--- config.mk ---
export PLATFORM = asap7
export DESIGN_NAME = id_stage
export DESIGN_NICKNAME = d
export VERILOG_FILES = /design/src/rtl/id_stage.sv
export SDC_FILE = /design/constraint.sdc
export NUM_CORES = 1
export LEC_CHECK = 0
export ABC_CLOCK_PERIOD_IN_PS = 880
export BUFFER_PORTS_ARGS = -buffer_cell BUFx2_ASAP7_75t_R
export CAP_MARGIN = 20
export CELL_PAD_IN_SITES_DETAIL_PLACEMENT = 0
export CELL_PAD_IN_SITES_GLOBAL_PLACEMENT = 1
export CORE_MARGIN = 0.5
export CORE_UTILIZATION = 42
export CORNER = WC
export CTS_BUF_LIST = BUFx4_ASAP7_75t_R BUFx8_ASAP7_75t_R
export DETAILED_ROUTE_END_ITERATION = 8
export PLACE_DENSITY = 0.81
export SLEW_MARGIN = 25
export SYNTH_ARGS = -nofsm -noshare
export SYNTH_HDL_FRONTEND = slang
export SYNTH_SLANG_ARGS = --single-unit
--- constraint.sdc ---
# times in ps, capacitances in fF
create_clock -name i_clk -period 880 [get_ports i_clk]
set_input_delay 44 -clock i_clk [delete_from_list [all_inputs] [get_ports i_clk]]
set_output_delay 44 -clock i_clk [all_outputs]
set_load 1 [all_outputs]
--- src/rtl/id_stage.sv ---
// Decode stage of a 5-stage MIPS-I pipeline: field decode, load-use/branch
// hazard detection, branch/jump resolution with one delay slot, and the ID/EX register.
module id_stage (
  input  logic        i_clk,
  input  logic        i_reset,
  input  logic        i_freeze,
  input  logic [31:0] i_instr_id,
  input  logic [31:0] i_cia_id,
  output logic [4:0]  o_rega_addr,
  output logic [4:0]  o_regb_addr,
  input  logic [31:0] i_rega_data,
  input  logic [31:0] i_regb_data,
  input  logic [4:0]  i_ex_dest,
  input  logic [4:0]  i_mem_dest,
  input  logic        i_ex_regwrite,
  input  logic        i_ex_memread,
  input  logic        i_mem_memread,
  output logic        o_taken_branch1,
  output logic [31:0] o_next_instruction_address,
  output logic        o_no_new_fetch,
  output logic        o_fetch_null2,
  output logic [31:0] o_instr_ex,
  output logic [31:0] o_cia_ex,
  output logic [31:0] o_opa_ex,
  output logic [31:0] o_opb_ex,
  output logic [31:0] o_imm_ex,
  output logic [4:0]  o_dest_ex,
  output logic        o_regwrite_ex,
  output logic        o_memread_ex,
  output logic        o_memwrite_ex,
  output logic [15:0] o_stall_count,
  output logic [1:0]  o_state
);

  typedef enum logic [1:0] {RUN = 2'd0, STALL = 2'd1, REDIRECT = 2'd2} state_t;

  localparam logic [5:0] OP_RTYPE = 6'h00, OP_J = 6'h02, OP_JAL = 6'h03, OP_BEQ = 6'h04,
                         OP_BNE = 6'h05, OP_ADDI = 6'h08, OP_ADDIU = 6'h09, OP_SLTI = 6'h0A,
                         OP_ANDI = 6'h0C, OP_ORI = 6'h0D, OP_LUI = 6'h0F, OP_LW = 6'h23,
                         OP_SW = 6'h2B;
  localparam logic [5:0] FN_JR = 6'h08;

  state_t r_state, w_next_state;
  logic [15:0] r_stall_count;

  logic [5:0]  w_op;
  logic [4:0]  w_rs, w_rt, w_rd;
  logic [31:0] w_pc4, w_imm;
  logic        w_is_jr, w_is_beq, w_is_bne, w_is_j, w_is_jal, w_is_ctrl;
  logic        w_use_rs, w_use_rt, w_regwrite, w_memread, w_memwrite;
  logic [4:0]  w_dest;
  logic        w_ex_match, w_mem_match, w_load_use, w_branch_haz, w_hazard;
  logic        w_cond, w_taken, w_bubble;

  assign w_op  = i_instr_id[31:26];
  assign w_rs  = i_instr_id[25:21];
  assign w_rt  = i_instr_id[20:16];
  assign w_rd  = i_instr_id[15:11];
  assign w_pc4 = i_cia_id + 32'd4;

  assign w_is_jr   = (w_op == OP_RTYPE) && (i_instr_id[5:0] == FN_JR);
  assign w_is_beq  = (w_op == OP_BEQ);
  assign w_is_bne  = (w_op == OP_BNE);
  assign w_is_j    = (w_op == OP_J);
  assign w_is_jal  = (w_op == OP_JAL);
  assign w_is_ctrl = w_is_jr | w_is_beq | w_is_bne | w_is_j | w_is_jal;

  always_comb begin
    w_use_rs   = 1'b0;
    w_use_rt   = 1'b0;
    w_regwrite = 1'b0;
    w_memread  = 1'b0;
    w_memwrite = 1'b0;
    w_dest     = 5'd0;
    case (w_op)
      OP_RTYPE: begin
        w_use_rs = 1'b1;
        w_use_rt = 1'b1;
        if (!w_is_jr) begin
          w_dest     = w_rd;
          w_regwrite = 1'b1;
        end
      end
      OP_ADDI, OP_ADDIU, OP_SLTI, OP_ANDI, OP_ORI: begin
        w_use_rs   = 1'b1;
        w_dest     = w_rt;
        w_regwrite = 1'b1;
      end
      OP_LUI: begin
        w_dest     = w_rt;
        w_regwrite = 1'b1;
      end
      OP_LW: begin
        w_use_rs   = 1'b1;
        w_dest     = w_rt;
        w_regwrite = 1'b1;
        w_memread  = 1'b1;
      end
      OP_SW: begin
        w_use_rs   = 1'b1;
        w_use_rt   = 1'b1;
        w_memwrite = 1'b1;
      end
      OP_BEQ, OP_BNE: begin
        w_use_rs = 1'b1;
        w_use_rt = 1'b1;
      end
      OP_JAL: begin
        w_dest     = 5'd31;
        w_regwrite = 1'b1;
      end
      default: ;
    endcase
  end

  // A destination of r0 never creates a dependency.
  assign w_ex_match  = (i_ex_dest != 5'd0) &&
                       ((w_use_rs && i_ex_dest == w_rs) || (w_use_rt && i_ex_dest == w_rt));
  assign w_mem_match = (i_mem_dest != 5'd0) &&
                       ((w_use_rs && i_mem_dest == w_rs) || (w_use_rt && i_mem_dest == w_rt));
  assign w_load_use   = i_ex_memread && w_ex_match;
  assign w_branch_haz = (w_is_beq | w_is_bne | w_is_jr) &&
                        ((i_ex_regwrite && w_ex_match) || (i_mem_memread && w_mem_match));
  assign w_hazard     = w_load_use | w_branch_haz;

  assign w_cond  = w_is_j | w_is_jal | w_is_jr |
                   (w_is_beq && (i_rega_data == i_regb_data)) |
                   (w_is_bne && (i_rega_data != i_regb_data));
  assign w_taken = !w_hazard && (r_state != REDIRECT) && w_cond;
  // A control instruction sitting in the delay slot is squashed to a bubble.
  assign w_bubble = w_hazard || ((r_state == REDIRECT) && w_is_ctrl);

  always_comb begin
    o_next_instruction_address = w_pc4;
    if (w_is_beq || w_is_bne)
      o_next_instruction_address = w_pc4 + {{14{i_instr_id[15]}}, i_instr_id[15:0], 2'b00};
    else if (w_is_j || w_is_jal)
      o_next_instruction_address = {w_pc4[31:28], i_instr_id[25:0], 2'b00};
    else if (w_is_jr)
      o_next_instruction_address = i_rega_data;
  end

  assign w_imm = (w_op == OP_ANDI || w_op == OP_ORI) ? {16'd0, i_instr_id[15:0]}
                                                     : {{16{i_instr_id[15]}}, i_instr_id[15:0]};

  always_comb begin
    w_next_state = r_state;
    case (r_state)
      RUN, STALL: begin
        if (w_hazard)     w_next_state = STALL;
        else if (w_taken) w_next_state = REDIRECT;
        else              w_next_state = RUN;
      end
      REDIRECT: w_next_state = RUN;
      default:  w_next_state = RUN;
    endcase
  end

  // o_no_new_fetch is the hold back to IF: while high, IF and IF/ID keep their word.
  assign o_no_new_fetch  = w_hazard;
  assign o_fetch_null2   = (r_state == STALL) && !w_hazard;
  assign o_taken_branch1 = w_taken;
  assign o_rega_addr     = w_rs;
  assign o_regb_addr     = w_rt;
  assign o_stall_count   = r_stall_count;
  assign o_state         = r_state;

  always_ff @(posedge i_clk) begin
    if (!i_reset) begin
      r_state       <= RUN;
      r_stall_count <= 16'd0;
    end else if (!i_freeze) begin
      r_state <= w_next_state;
      if (w_hazard && r_stall_count != 16'hFFFF)
        r_stall_count <= r_stall_count + 16'd1;
    end
  end

  always_ff @(posedge i_clk) begin
    if (!i_reset || (!i_freeze && w_bubble)) begin
      o_instr_ex    <= 32'd0;
      o_cia_ex      <= 32'd0;
      o_opa_ex      <= 32'd0;
      o_opb_ex      <= 32'd0;
      o_imm_ex      <= 32'd0;
      o_dest_ex     <= 5'd0;
      o_regwrite_ex <= 1'b0;
      o_memread_ex  <= 1'b0;
      o_memwrite_ex <= 1'b0;
    end else if (!i_freeze) begin
      o_instr_ex    <= i_instr_id;
      o_cia_ex      <= i_cia_id;
      o_opa_ex      <= w_is_jal ? (i_cia_id + 32'd8) : i_rega_data;
      o_opb_ex      <= i_regb_data;
      o_imm_ex      <= w_imm;
      o_dest_ex     <= w_dest;
      o_regwrite_ex <= w_regwrite && (w_dest != 5'd0);
      o_memread_ex  <= w_memread;
      o_memwrite_ex <= w_memwrite;
    end
  end

endmodule

## Word-level counts from Yosys, hierarchy flattened

Cells that the tools add are included.

- Input bits: 144
- Memory bits (writable): 0
- Memories kept: 0
- Register bits after elaboration: 186
- Bits in latches: 0
- ROM bits: 0
- Output and inout bits: 231

- Div/mod/pow operators: 0
- Multipliers: 0
- Equality and inequality tests: 23
- Mux-type cells: 16
- Magnitude comparators: 0
- Reduce and logical (&&, ||, !) cells: 42
- Add/subtract/negate cells: 4
- Shifts and indexed selects: 0
- Bitwise gates (word level): 12

Operators with widths:

| kind | number |
|---|---|
| $mux W32 | 5 |
| $eq A6 B4 Y1 const B | 7 |
| $add A32 B3 Y32 const B | 1 |
| $add A32 B32 Y32 | 1 |
| $add A32 B4 Y32 const B | 1 |
| $eq A32 B32 Y1 | 1 |
| $ne A32 B32 Y1 | 1 |
| $eq A5 B5 Y1 | 4 |
| $logic_and A1 B1 Y1 | 20 |
| $add A16 B1 Y16 const B | 1 |
| $ne A16 B16 Y1 const B | 1 |
| $pmux W5 S3 | 1 |
| $reduce_bool A5 Y1 | 3 |
| $eq A6 B2 Y1 const B | 2 |
| $eq A6 B3 Y1 const B | 2 |
| $eq A6 B6 Y1 const B | 2 |
| $or A1 B1 Y1 | 11 |
| $reduce_or A10 Y1 | 1 |
| $logic_or A1 B1 Y1 | 8 |
| $reduce_or A8 Y1 | 1 |
| $reduce_or A7 Y1 | 1 |
| $logic_not A6 Y1 | 1 |
| $mux W2 | 3 |
| $mux W1 | 5 |
| 11 further kinds | 13 |

## Logic depth before layout (Yosys ltp)

Gate-level depths: netlist of the first run.

- Word-level depth: 16
- Mapped depth: 15
- Gate-level depth less buffers: 14

## Least setup slack after synthesis of the first run

Ideal clock, no wire load.

- Path type: input -> output
- From: input port i_cia_id[2]
- To: output port o_next_instruction_address[27]
- Required time: 836.0 ps
- Cell stages on the path: 15
- Arrival time: 725.4 ps
- Slack: 110.6 ps
- Cell sequence: BUFx3 -> BUFx2 -> XNOR2x2 -> FAx1 -> FAx1 -> INVx1 -> MAJx2 -> OA211x2 -> OA21x2 -> OA21x2 -> AO21x1 -> OR2x2 -> AO222x2 -> XOR2x2 -> AO21x1

- Cells in the longest elaborated chain, start to end: 4

RTL lines:

| element | RTL line | text |
|---|---|---|
| start: declaration | 8 | `input logic [31:0] i_cia_id,` |
| $add A32 B3 Y32 (*) | 59 | `assign w_pc4 = i_cia_id + 32'd4;` |
| branches (longest 2 deep; another with $add A32 B32 Y32) | n/a |  |
| $mux W32 (*) | 135 | `if (w_is_beq \|\| w_is_bne)` |
| end: declaration | 19 | `output logic [31:0] o_next_instruction_address,` |

Every way passes the cells marked *.

## Final worst setup path of the first run

- From: input port i_cia_id[2]
- To: output port o_next_instruction_address[29]

The elaborated chain is that of the path after synthesis.

==> key figures, run 1 <==
Routing
  – Via density: 7.78
  – Post-route ant nets: 0
  – Drt drc: 0
  – DR vias: 15600
  – WL/cell: 2.74 um
  – Routed Wire Length: 5.50 mm
  – Initial drt markers: 370
  – Drt pass-1 iters: 4

Worst setup path
  – Crit path kind: input pin to primary output
  – Startpoint types: input pin
  – Levels on crit path: 16
  – Crit-path leading delay family: compound AO/OA/AOI/OAI gates
  – Worst Path Max Fanout: 9
  – Worst path slowest cell: AO222x2
  – Critical Path AT: 763 ps
  – Critical-path cell list: BUFx2 -> INVx1 -> NAND2x1 -> FAx1 -> FAx1 -> INVx1 -> MAJx2 -> OA211x2 -> OA21x2 -> AO21x1 -> AO222x2 -> AND3x1 -> AO22x1 -> XNOR2x1 -> AO21x1 -> BUFx2
  – CP peak stage delay: 73 ps
  – Critical R2R Launch: o_stall_count[4]
  – WP buf/inv: 4
  – Crit path capture type: primary output
  – Worst setup startpoint: i_cia_id[2]
  – Critical Path RT: 836 ps
  – Reg2reg path depth: 8

Synthesis
  – Synth cell count leaders: BUFx2 (251), INVx1 (198), OA211x2 (178), DFFHQNx1 (155), OR2x2 (127)
  – #FFs+latches synth: 155
  – Synth Area per Inst: 0.114 sq um
  – Synth top area share: 24.2%
  – Syn Inst Count: 1645
  – Number of distinct library cells after synthesis: 44
  – Post-Synthesis Cell Area: 187 sq um
  – Largest cells by area after synthesis: DFFHQNx1 (24%), OA211x2 (11%), BUFx2 (9.8%), XNOR2x2 (8.7%), OR2x2 (5.9%)
  – Post-synth net total: 1791
  – Count leader, synth: BUFx2
  – Ys async rst share: 0%
  – YS warnings: 1
  – Yosys top cell by area: DFFHQNx1
  – Seq/Total Area, Yosys: 24.2%
  – Main flop type after synthesis: DFFHQNx1

Die
  – Top-level port count: 375
  – Cell Rows: 77
  – Initial Util: 42.8%
  – CORE AREA: 437 sq um
  – Die H: 22.1 um
  – Width of the chip: 22.1 um
  – DIE AREA: 488 sq um

Global routing
  – Global-route wire length before repair: 7.85 mm
  – Vias in the first global route: 13700
  – Largest net degree at the start of global routing: 99
  – Most Crowded Layer GR: M2
  – Total congestion overflow: 0
  – M2 Track Usage GR: 30.2%
  – M4 Usage GRT: 4.35%
  – GRT Overall Usage: 13.3%
  – GRT M3 Usage: 26.6%

Flow run
  – Max-cap violation count: 0

CTS
  – Total CTS buffers: 17
  – CTS Sinks: 155
  – Max clock buf depth: 2
  – Clock Latency Late Sink: 128 ps
  – CTS tree: done
  – Post-CTS Setup Inserts: 0
  – H-tree levels: 4
  – Post-CTS sizing: 0
  – Clock transition at path regs: 29 ps
  – Clk root buf: BUFx4

Placed design
  – Pre-CTS setup slack: 76.8 ps
  – Placed wire-length estimate: 4.27 mm
  – Buffers added on ports: 374
  – DP Cell Count: 1922
  – GPL Wtd Cong: 0.610
  – Area after DPL: 200 sq um

Cells and area
  – ANT cells: 0
  – Area growth from synthesis to final layout: 12.2%
  – Fraction of layout cells with a size suffix above 1: 57.5%
  – Final core occ: 48.0%
  – Finished Layout Cells: 2007
  – Post-layout instance area: 210 sq um
  – Layout net count: 1986

STA
  – Fmax: 1240 MHz
  – Period minus WS final: 807 ps
  – Hold Slack: 15.2 ps
  – Setup TNS: 0 ps
  – Relative slew slack: 28.5%
  – Period Utilization, post-route: 91.7%
  – Unrepaired setup endpoints after global routing: false
  – Final setup fails: 0
  – Hold Fails Final Rpt: 0
  – Post-layout worst setup margin: 73.3 ps
  – Worst Tran Pin Value: 229 ps
  – Max-slew violations: 0
  – Worst clock skew: 8.52 ps

Hold path
  – Hold path start: i_cia_id[21]
  – HP Class: input pin to flip-flop
  – Hold depth: 3

Pwr
  – Total power: 0.458 mW
  – Leak: 2500 nW
  – Worst VDD drop: 1440 uV
  – PwrDens: 2180 nW/um^2

Status
  – Status: finished clean
-- report_power, final --
group	internal (mW)	leakage [nW]	switching [mW]	total, mW
registers	0.174	432	0.00259	0.177
clock network	0.0606	80.9	0.0727	0.133
logic	0.0795	1980	0.0662	0.148
-- worst min-delay path: stages --
cell and delay, ps:
BUFx2 31, OR2x2 33, OA211x2 32
-- path summary, 6_finish.rpt --
check	end	slack, ps
setup / recovery	o_next_instruction_address[29]	73
hold / removal	o_cia_ex[21]	15
setup reg to reg	o_stall_count[10]	315
hold reg to reg	o_stall_count[11]	105
-- flip-flops by register name, summed over array words and instances (netlist names) --
signal         cells
o_dest_ex          5
o_instr_ex        32
o_imm_ex           1
o_memwrite_ex      1
o_cia_ex          32
o_stall_count     16
o_opa_ex          32
o_memread_ex       1
o_regwrite_ex      1
o_state            2
o_opb_ex          32
-- cell type report --
cell class | count | area [sq um]
Sequential cell | 155 | 45.2
Clock buffer | 19 | 3.11
Fill cell | 2352 | 227
Timing Repair Buffer | 445 | 33.3
Clock inverter | 13 | 1.90
Tap cell | 154 | 4.49
Multi-Input combinational cell | 1022 | 113
Inverter | 199 | 8.76
-- placed cells by master, fill, tap and decap left out, types with 3 or more instances in the layout --
master / count
AO221x1: 13
NAND3x1: 10
AO31x2: 4
AO21x1: 123
NAND2x1: 47
NOR2x1: 14
INVx4: 3
BUFx2: 437
INVx1: 197
AND5x1: 18
OA21x2: 25
AO32x1: 10
AND2x2: 90
OA211x2: 178
BUFx5: 4
AND4x1: 42
MAJx2: 10
OR5x1: 12
AOI21x1: 6
AOI22x1: 4
INVx6: 3
XOR2x2: 43
XNOR2x1: 4
AND3x1: 47
DFFHQNx1: 155
OAI21x1: 11
BUFx8: 16
XNOR2x2: 101
BUFx4: 3
AO22x1: 5
OR2x2: 127
OR3x1: 50
AOI221x1: 3
OR4x1: 11
-- layer usage --
| layer | vias to the layer above | wire (um) |
|---|---|---|
| M7 | - | 0 |
| M3 | 1145 | 2630 |
| M2 | 8413 | 2070 |
| M6 | 0 | 0 |
| M1 | 5821 | - |
| M4 | 241 | 588 |
| M5 | 0 | 212 |
-- cells by family after synthesis --
group,Yosys count,synth area share (%)
fa+ha+maj,12,0.921
flops,155,24.2
compound gates,389,23.1
simple gates,473,23.6
buf+inv,468,15.4
xor+xnor,148,12.7
-- timing repair --
| item | CTS | global route |
|---|---|---|
| endpoints found under the setup margin | 0 | 0 |
| endpoints found under the hold margin | 51 | 11 |
| hold buffers | 40 | 11 |
Note: power is estimated with default switching activity, not from simulation.
==> run 2: changes to the inputs <==
--- a/config.mk
+++ b/config.mk
@@ -10,7 +10,6 @@
 export CAP_MARGIN = 20
 export CELL_PAD_IN_SITES_DETAIL_PLACEMENT = 0
 export CELL_PAD_IN_SITES_GLOBAL_PLACEMENT = 1
-export CORE_MARGIN = 0.5
 export CORE_UTILIZATION = 42
 export CORNER = WC
 export CTS_BUF_LIST = BUFx4_ASAP7_75t_R BUFx8_ASAP7_75t_R
==> constraint.sdc (replaced) <==
# times in ps, capacitances in fF
create_clock -name i_clk -period 880 [get_ports i_clk]
set_input_delay 88 -clock i_clk [delete_from_list [all_inputs] [get_ports i_clk]]
set_output_delay 88 -clock i_clk [all_outputs]
set_load 1 [all_outputs]
==> run 2 against run 1 <==
Against the previous run: final area shrank 0.48%; sequential cell count stayed put; worst hold slack better by 0.73 ps; core utilization decreased by 0.35 points; largest power group unchanged; register-to-register slack is essentially flat; global-route usage down 0.63 points; clock power up 5%.
==> key figures, run 2 (synthesis results as in run 1) <==
Status
  – Status: finished clean

Pwr
  – Net Sw Frac: 31.9%
  – Leak: 2480 nW
  – Worst VDD drop: 1190 uV
  – Flop pwr share: 38.3%
  – Pint: 0.312 mW
  – Combinational group share of total power: 31.6%
  – Total power: 0.462 mW
  – PwrDens: 2210 nW/um^2
  – Psw: 0.147 mW
  – Clock Power Share: 30.1%

Routing
  – Routed Wire Length: 5.80 mm
  – Post-route ant nets: 0
  – Drt drc: 0
  – DR vias: 15600
  – WL/cell: 2.94 um
  – Initial drt markers: 431
  – DR top layer: M7
  – Drt pass-1 iters: 4
  – WL M3: 2.68 mm
  – Via density: 7.90
  – WL M2: 2.14 mm
  – Wire length on M4: 689 um

Worst setup path
  – Critical Path AT: 770 ps
  – Critical Path RT: 792 ps
  – Worst Path Max Fanout: 11
  – Startpoint types: input pin
  – Reg2reg setup slack: 316 ps
  – Crit path kind: input pin to primary output
  – Crit path capture type: primary output

Die
  – Die H: 23.1 um
  – Initial Util: 42.7%
  – CORE AREA: 438 sq um
  – Top-level port count: 375
  – DIE AREA: 533 sq um
  – Width of the chip: 23.1 um
  – Cell Rows: 77

Cells and area
  – Commonest non-fill, non-tap cell in the layout: BUFx2
  – Area growth from synthesis to final layout: 11.7%
  – Post-layout instance area: 209 sq um
  – ANT cells: 0
  – Finished Layout Cells: 1976
  – Fraction of layout cells with a size suffix above 1: 56.8%
  – Register area: 45.2 sq um
  – Final-layout fill cell count: 2427
  – Area of the multi-input gates: 113 sq um
  – Most frequent cells in the layout: BUFx2 (401), INVx1 (197), OA211x2 (178), DFFHQNx1 (155), OR2x2 (127)
  – Layout net count: 1955

CTS
  – Hold_buf cts: 0
  – Post-CTS sizing: 0
  – Clock Latency Late Sink: 129 ps
  – H-tree levels: 4
  – Clock transition at path regs: 31 ps
  – Clk root buf: BUFx4
  – Post-CTS Setup Inserts: 0
  – CTS tree: done
  – CTS Sinks: 155
  – Max clock buf depth: 2
  – Total CTS buffers: 17

STA
  – Setup TNS: 0 ps
  – Worst Tran Pin Value: 220 ps
  – Period minus WS final: 858 ps
  – Final setup fails: 0
  – Worst clock skew: 7.32 ps
  – Hold Fails Final Rpt: 0
  – Period Utilization, post-route: 97.5%
  – Hold Slack: 15.9 ps
  – Fmax: 1170 MHz
  – Max-slew violations: 0
  – Unrepaired setup endpoints after global routing: false
  – Relative slew slack: 31.1%

Global routing
  – Vias in the first global route: 13800
  – Global-route wire length before repair: 8.19 mm
  – GRT Overall Usage: 12.6%
  – Largest net degree at the start of global routing: 95
  – Total congestion overflow: 0

Flow run
  – Max-cap violation count: 0

Hold path
  – HP Class: input pin to flip-flop

Placed design
  – Buffers added on ports: 374
  – Area after DPL: 202 sq um
  – Placed wire-length estimate: 4.54 mm
  – DP Cell Count: 1942
  – GPL Wtd Cong: 0.626
==> run 2: cell types whose count changed in the layout (fill, tap and decap cells not counted), moves of 2 or more <==
cell / before / now
CKINVDCx5p33: 1 / 3
BUFx2: 437 / 401
BUFx3: 0 / 6
BUFx4: 3 / 1
==> run 2: cell type report <==
type	count	area share, %
Multi-Input combinational cell	1022	54.1
Tap cell	154	2.15
Inverter	199	4.20
Sequential cell	155	21.7
Timing Repair Buffer	414	14.9
Clock inverter	15	1.61
Clock buffer	17	1.39
==> run 2: worst max-delay path, stage by stage <==
cell,delay [ps]
BUFx2,38
AND3x1,97
AND5x1,90
XNOR2x2,65
AND4x1,29
AO21x1,47
OA211x2,64
AO222x2,67
AND3x1,33
AO22x1,47
XNOR2x1,34
AO21x1,32
BUFx2,34
==> run 2: per-stage QoR <==
| step | utilization, % | worst slack (ps) |
|---|---|---|
| finish | 47.6 | 21.7 |
| global route | 47.6 | 5.89 |
| CTS | 47.5 | 15.7 |
| detailed placement | 46.1 | 14.4 |
| global placement | 46.1 | 21.8 |
| floorplan | - | 22.6 |
==> run 2: power by group through the flow <==
stage | Sequential, mW | Combinational [mW] | Clock (mW)
final | 0.177 | 0.146 | 0.139
after global placement | 0.182 | 0.144 | 0
after detailed placement | 0.182 | 0.145 | 0
after global routing | 0.177 | 0.152 | 0.147
after CTS | 0.177 | 0.145 | 0.141
after floorplan | 0.182 | 0.113 | 0
==> run 2: layer usage <==
metal	vias to the layer above	GRT usage, %
M6	4	0
M4	237	5.46
M7	-	0
M1	5758	-
M3	1145	24.6
M5	4	4.25
M2	8456	27.6
==> run 2: worst paths after layout <==
path | startpoint | end | cells after the start
worst min-delay path | i_reset | o_stall_count[6] | 2
worst max register to register | o_stall_count[4] | o_stall_count[10] | 8
worst min register to register | o_instr_ex[30] | o_instr_ex[30] | 2
worst max-delay path | i_cia_id[3] | o_next_instruction_address[29] | 13
==> run 3: changes to the inputs <==
--- a/config.mk
+++ b/config.mk
@@ -8,9 +8,9 @@
 export ABC_CLOCK_PERIOD_IN_PS = 880
 export BUFFER_PORTS_ARGS = -buffer_cell BUFx2_ASAP7_75t_R
 export CAP_MARGIN = 20
-export CELL_PAD_IN_SITES_DETAIL_PLACEMENT = 0
-export CELL_PAD_IN_SITES_GLOBAL_PLACEMENT = 1
-export CORE_UTILIZATION = 42
+export CELL_PAD_IN_SITES_DETAIL_PLACEMENT = 2
+export CELL_PAD_IN_SITES_GLOBAL_PLACEMENT = 2
+export CORE_UTILIZATION = 34
 export CORNER = WC
 export CTS_BUF_LIST = BUFx4_ASAP7_75t_R BUFx8_ASAP7_75t_R
 export DETAILED_ROUTE_END_ITERATION = 8
==> run 3 against run 2 <==
Against the previous run: via count is 1.1% higher; final area shrank 0.57%; non-clock buffer count is 2 higher; routed wire length is 11% higher; worst hold slack gained 31 ps; total power shrank 1.7%; register-to-register slack is essentially flat; sequential share of layout area rose by 0.12 points; maximum frequency down 0.20%; global-route usage fell by 0.87 points; final cell count rose by 0.91%.
==> key figures, run 3 (synthesis results as in run 1) <==
Routing
  – Initial drt markers: 426
  – Drt pass-1 iters: 4
  – Via density: 7.91
  – WL M2: 2.48 mm
  – Routed Wire Length: 6.46 mm
  – WL M3: 3.12 mm
  – Wire length on M4: 611 um
  – Post-route ant nets: 0
  – DR vias: 15800
  – WL/cell: 3.24 um
  – Drt drc: 0

STA
  – Hold Fails Final Rpt: 0
  – Fmax: 1160 MHz
  – Relative slew slack: 39.2%
  – Unrepaired setup endpoints after global routing: false
  – Period Utilization, post-route: 97.7%
  – Worst clock skew: 7.90 ps
  – Final setup fails: 0
  – Period minus WS final: 860 ps
  – Setup TNS: 0 ps
  – Worst Tran Pin Value: 195 ps
  – Max-slew violations: 0

Placed design
  – GPL Wtd Cong: 0.605
  – Buffers added on ports: 374
  – Placed wire-length estimate: 5.20 mm

Cells and area
  – Final core occ: 38.2%
  – Layout net count: 1957
  – Final-layout fill cell count: 3466
  – Commonest non-fill, non-tap cell in the layout: BUFx2
  – Fraction of layout cells with a size suffix above 1: 56.9%
  – Area growth from synthesis to final layout: 11.1%
  – Most frequent cells in the layout: BUFx2 (407), INVx1 (197), OA211x2 (178), DFFHQNx1 (155), OR2x2 (127)
  – ANT cells: 0

Pwr
  – Worst VDD drop: 737 uV
  – PwrDens: 2190 nW/um^2
  – Leak: 2470 nW

CTS
  – Clock Latency Late Sink: 99 ps
  – Max clock buf depth: 2
  – CTS Sinks: 155
  – H-tree levels: 4
  – CTS tree: done
  – Clock transition at path regs: 28 ps
  – Clk root buf: BUFx8
  – Total CTS buffers: 17

Global routing
  – Vias in the first global route: 14800
  – GRT Overall Usage: 11.8%
  – Total congestion overflow: 0
  – Global-route wire length before repair: 9.23 mm
  – Largest net degree at the start of global routing: 82

Flow run
  – Max-cap violation count: 0

Hold path
  – Hold depth: 2
  – HP Class: input pin to flip-flop

Worst setup path
  – Crit path capture type: primary output
  – Reg2reg path depth: 8
  – Reg2reg setup slack: 315 ps
  – Startpoint types: input pin
  – Critical Path AT: 772 ps
  – Critical Path RT: 792 ps
  – Worst Path Max Fanout: 11
  – Crit path kind: input pin to primary output

Status
  – Status: finished clean

Die
  – DIE AREA: 647 sq um
  – Initial Util: 34.4%
  – Die H: 25.4 um
  – Top-level port count: 375
  – Width of the chip: 25.4 um
  – CORE AREA: 543 sq um
  – Cell Rows: 86
run 3: worst paths after layout:
| path | startpoint | to |
|---|---|---|
| min reg2reg | o_instr_ex[30] | o_instr_ex[30] |
| min | i_reset | o_stall_count[6] |
| max | i_cia_id[4] | o_next_instruction_address[29] |
| max reg2reg | o_stall_count[4] | o_stall_count[10] |
run 3: metrics by stage:
step	cell area, sq um	total power, mW	hold slack (ps)	std cells	worst slack (ps)
global route	207	0.470	43.9	1994	0.671
finish	207	0.454	47.0	1994	19.9
global placement	202	0.328	104	1962	20.9
floorplan	187	0.295	99.5	1645	22.6
detailed placement	202	0.330	106	1962	11.9
CTS	207	0.457	42.2	1992	12.2
run 3: layout make-up:
cell class                 count  area (sq um)  share of cell area, %
multi-input combinational   1022           113                   54.4
tap                          172          5.02                   2.42
inverter                     199          8.76                   4.23
sequential                   155          45.2                   21.8
timing repair buffer         416          30.9                   14.9
clock inverter                12          1.53                  0.738
clock buffer                  18          3.15                   1.52
run 3: worst max-delay path, cell delays in order:
cell and delay [ps]:
BUFx2 49, AND4x2 76, BUFx2 43, XOR2x2 53, OA211x2 60, AO221x1 52
OA21x2 46, AO21x1 47, AO222x2 73, AND3x1 33, AO22x1 48, XNOR2x1 34
AO21x1 32, BUFx2 34
run 3: power by group:
| part | switching, mW | leakage [nW] | internal (mW) |
|---|---|---|---|
| Combinational | 0.0680 | 1960 | 0.0778 |
| Clock | 0.0690 | 77.7 | 0.0602 |
| Sequential | 0.00272 | 432 | 0.174 |
run 3: what timing repair did:
item                       4_1_cts  5_1_grt
hold buffers                     0        0
setup buffers                    0        1
setup endpoints to repair        0        4
resized for setup                0        3
run 3: metal layers:
layer / track usage [%] / up-vias
M1: - / 5762
M6: 0 / 0
M3: 24.3 / 925
M2: 25.2 / 8862
M4: 4.56 / 226
M5: 3.06 / 2
M7: 0 / -
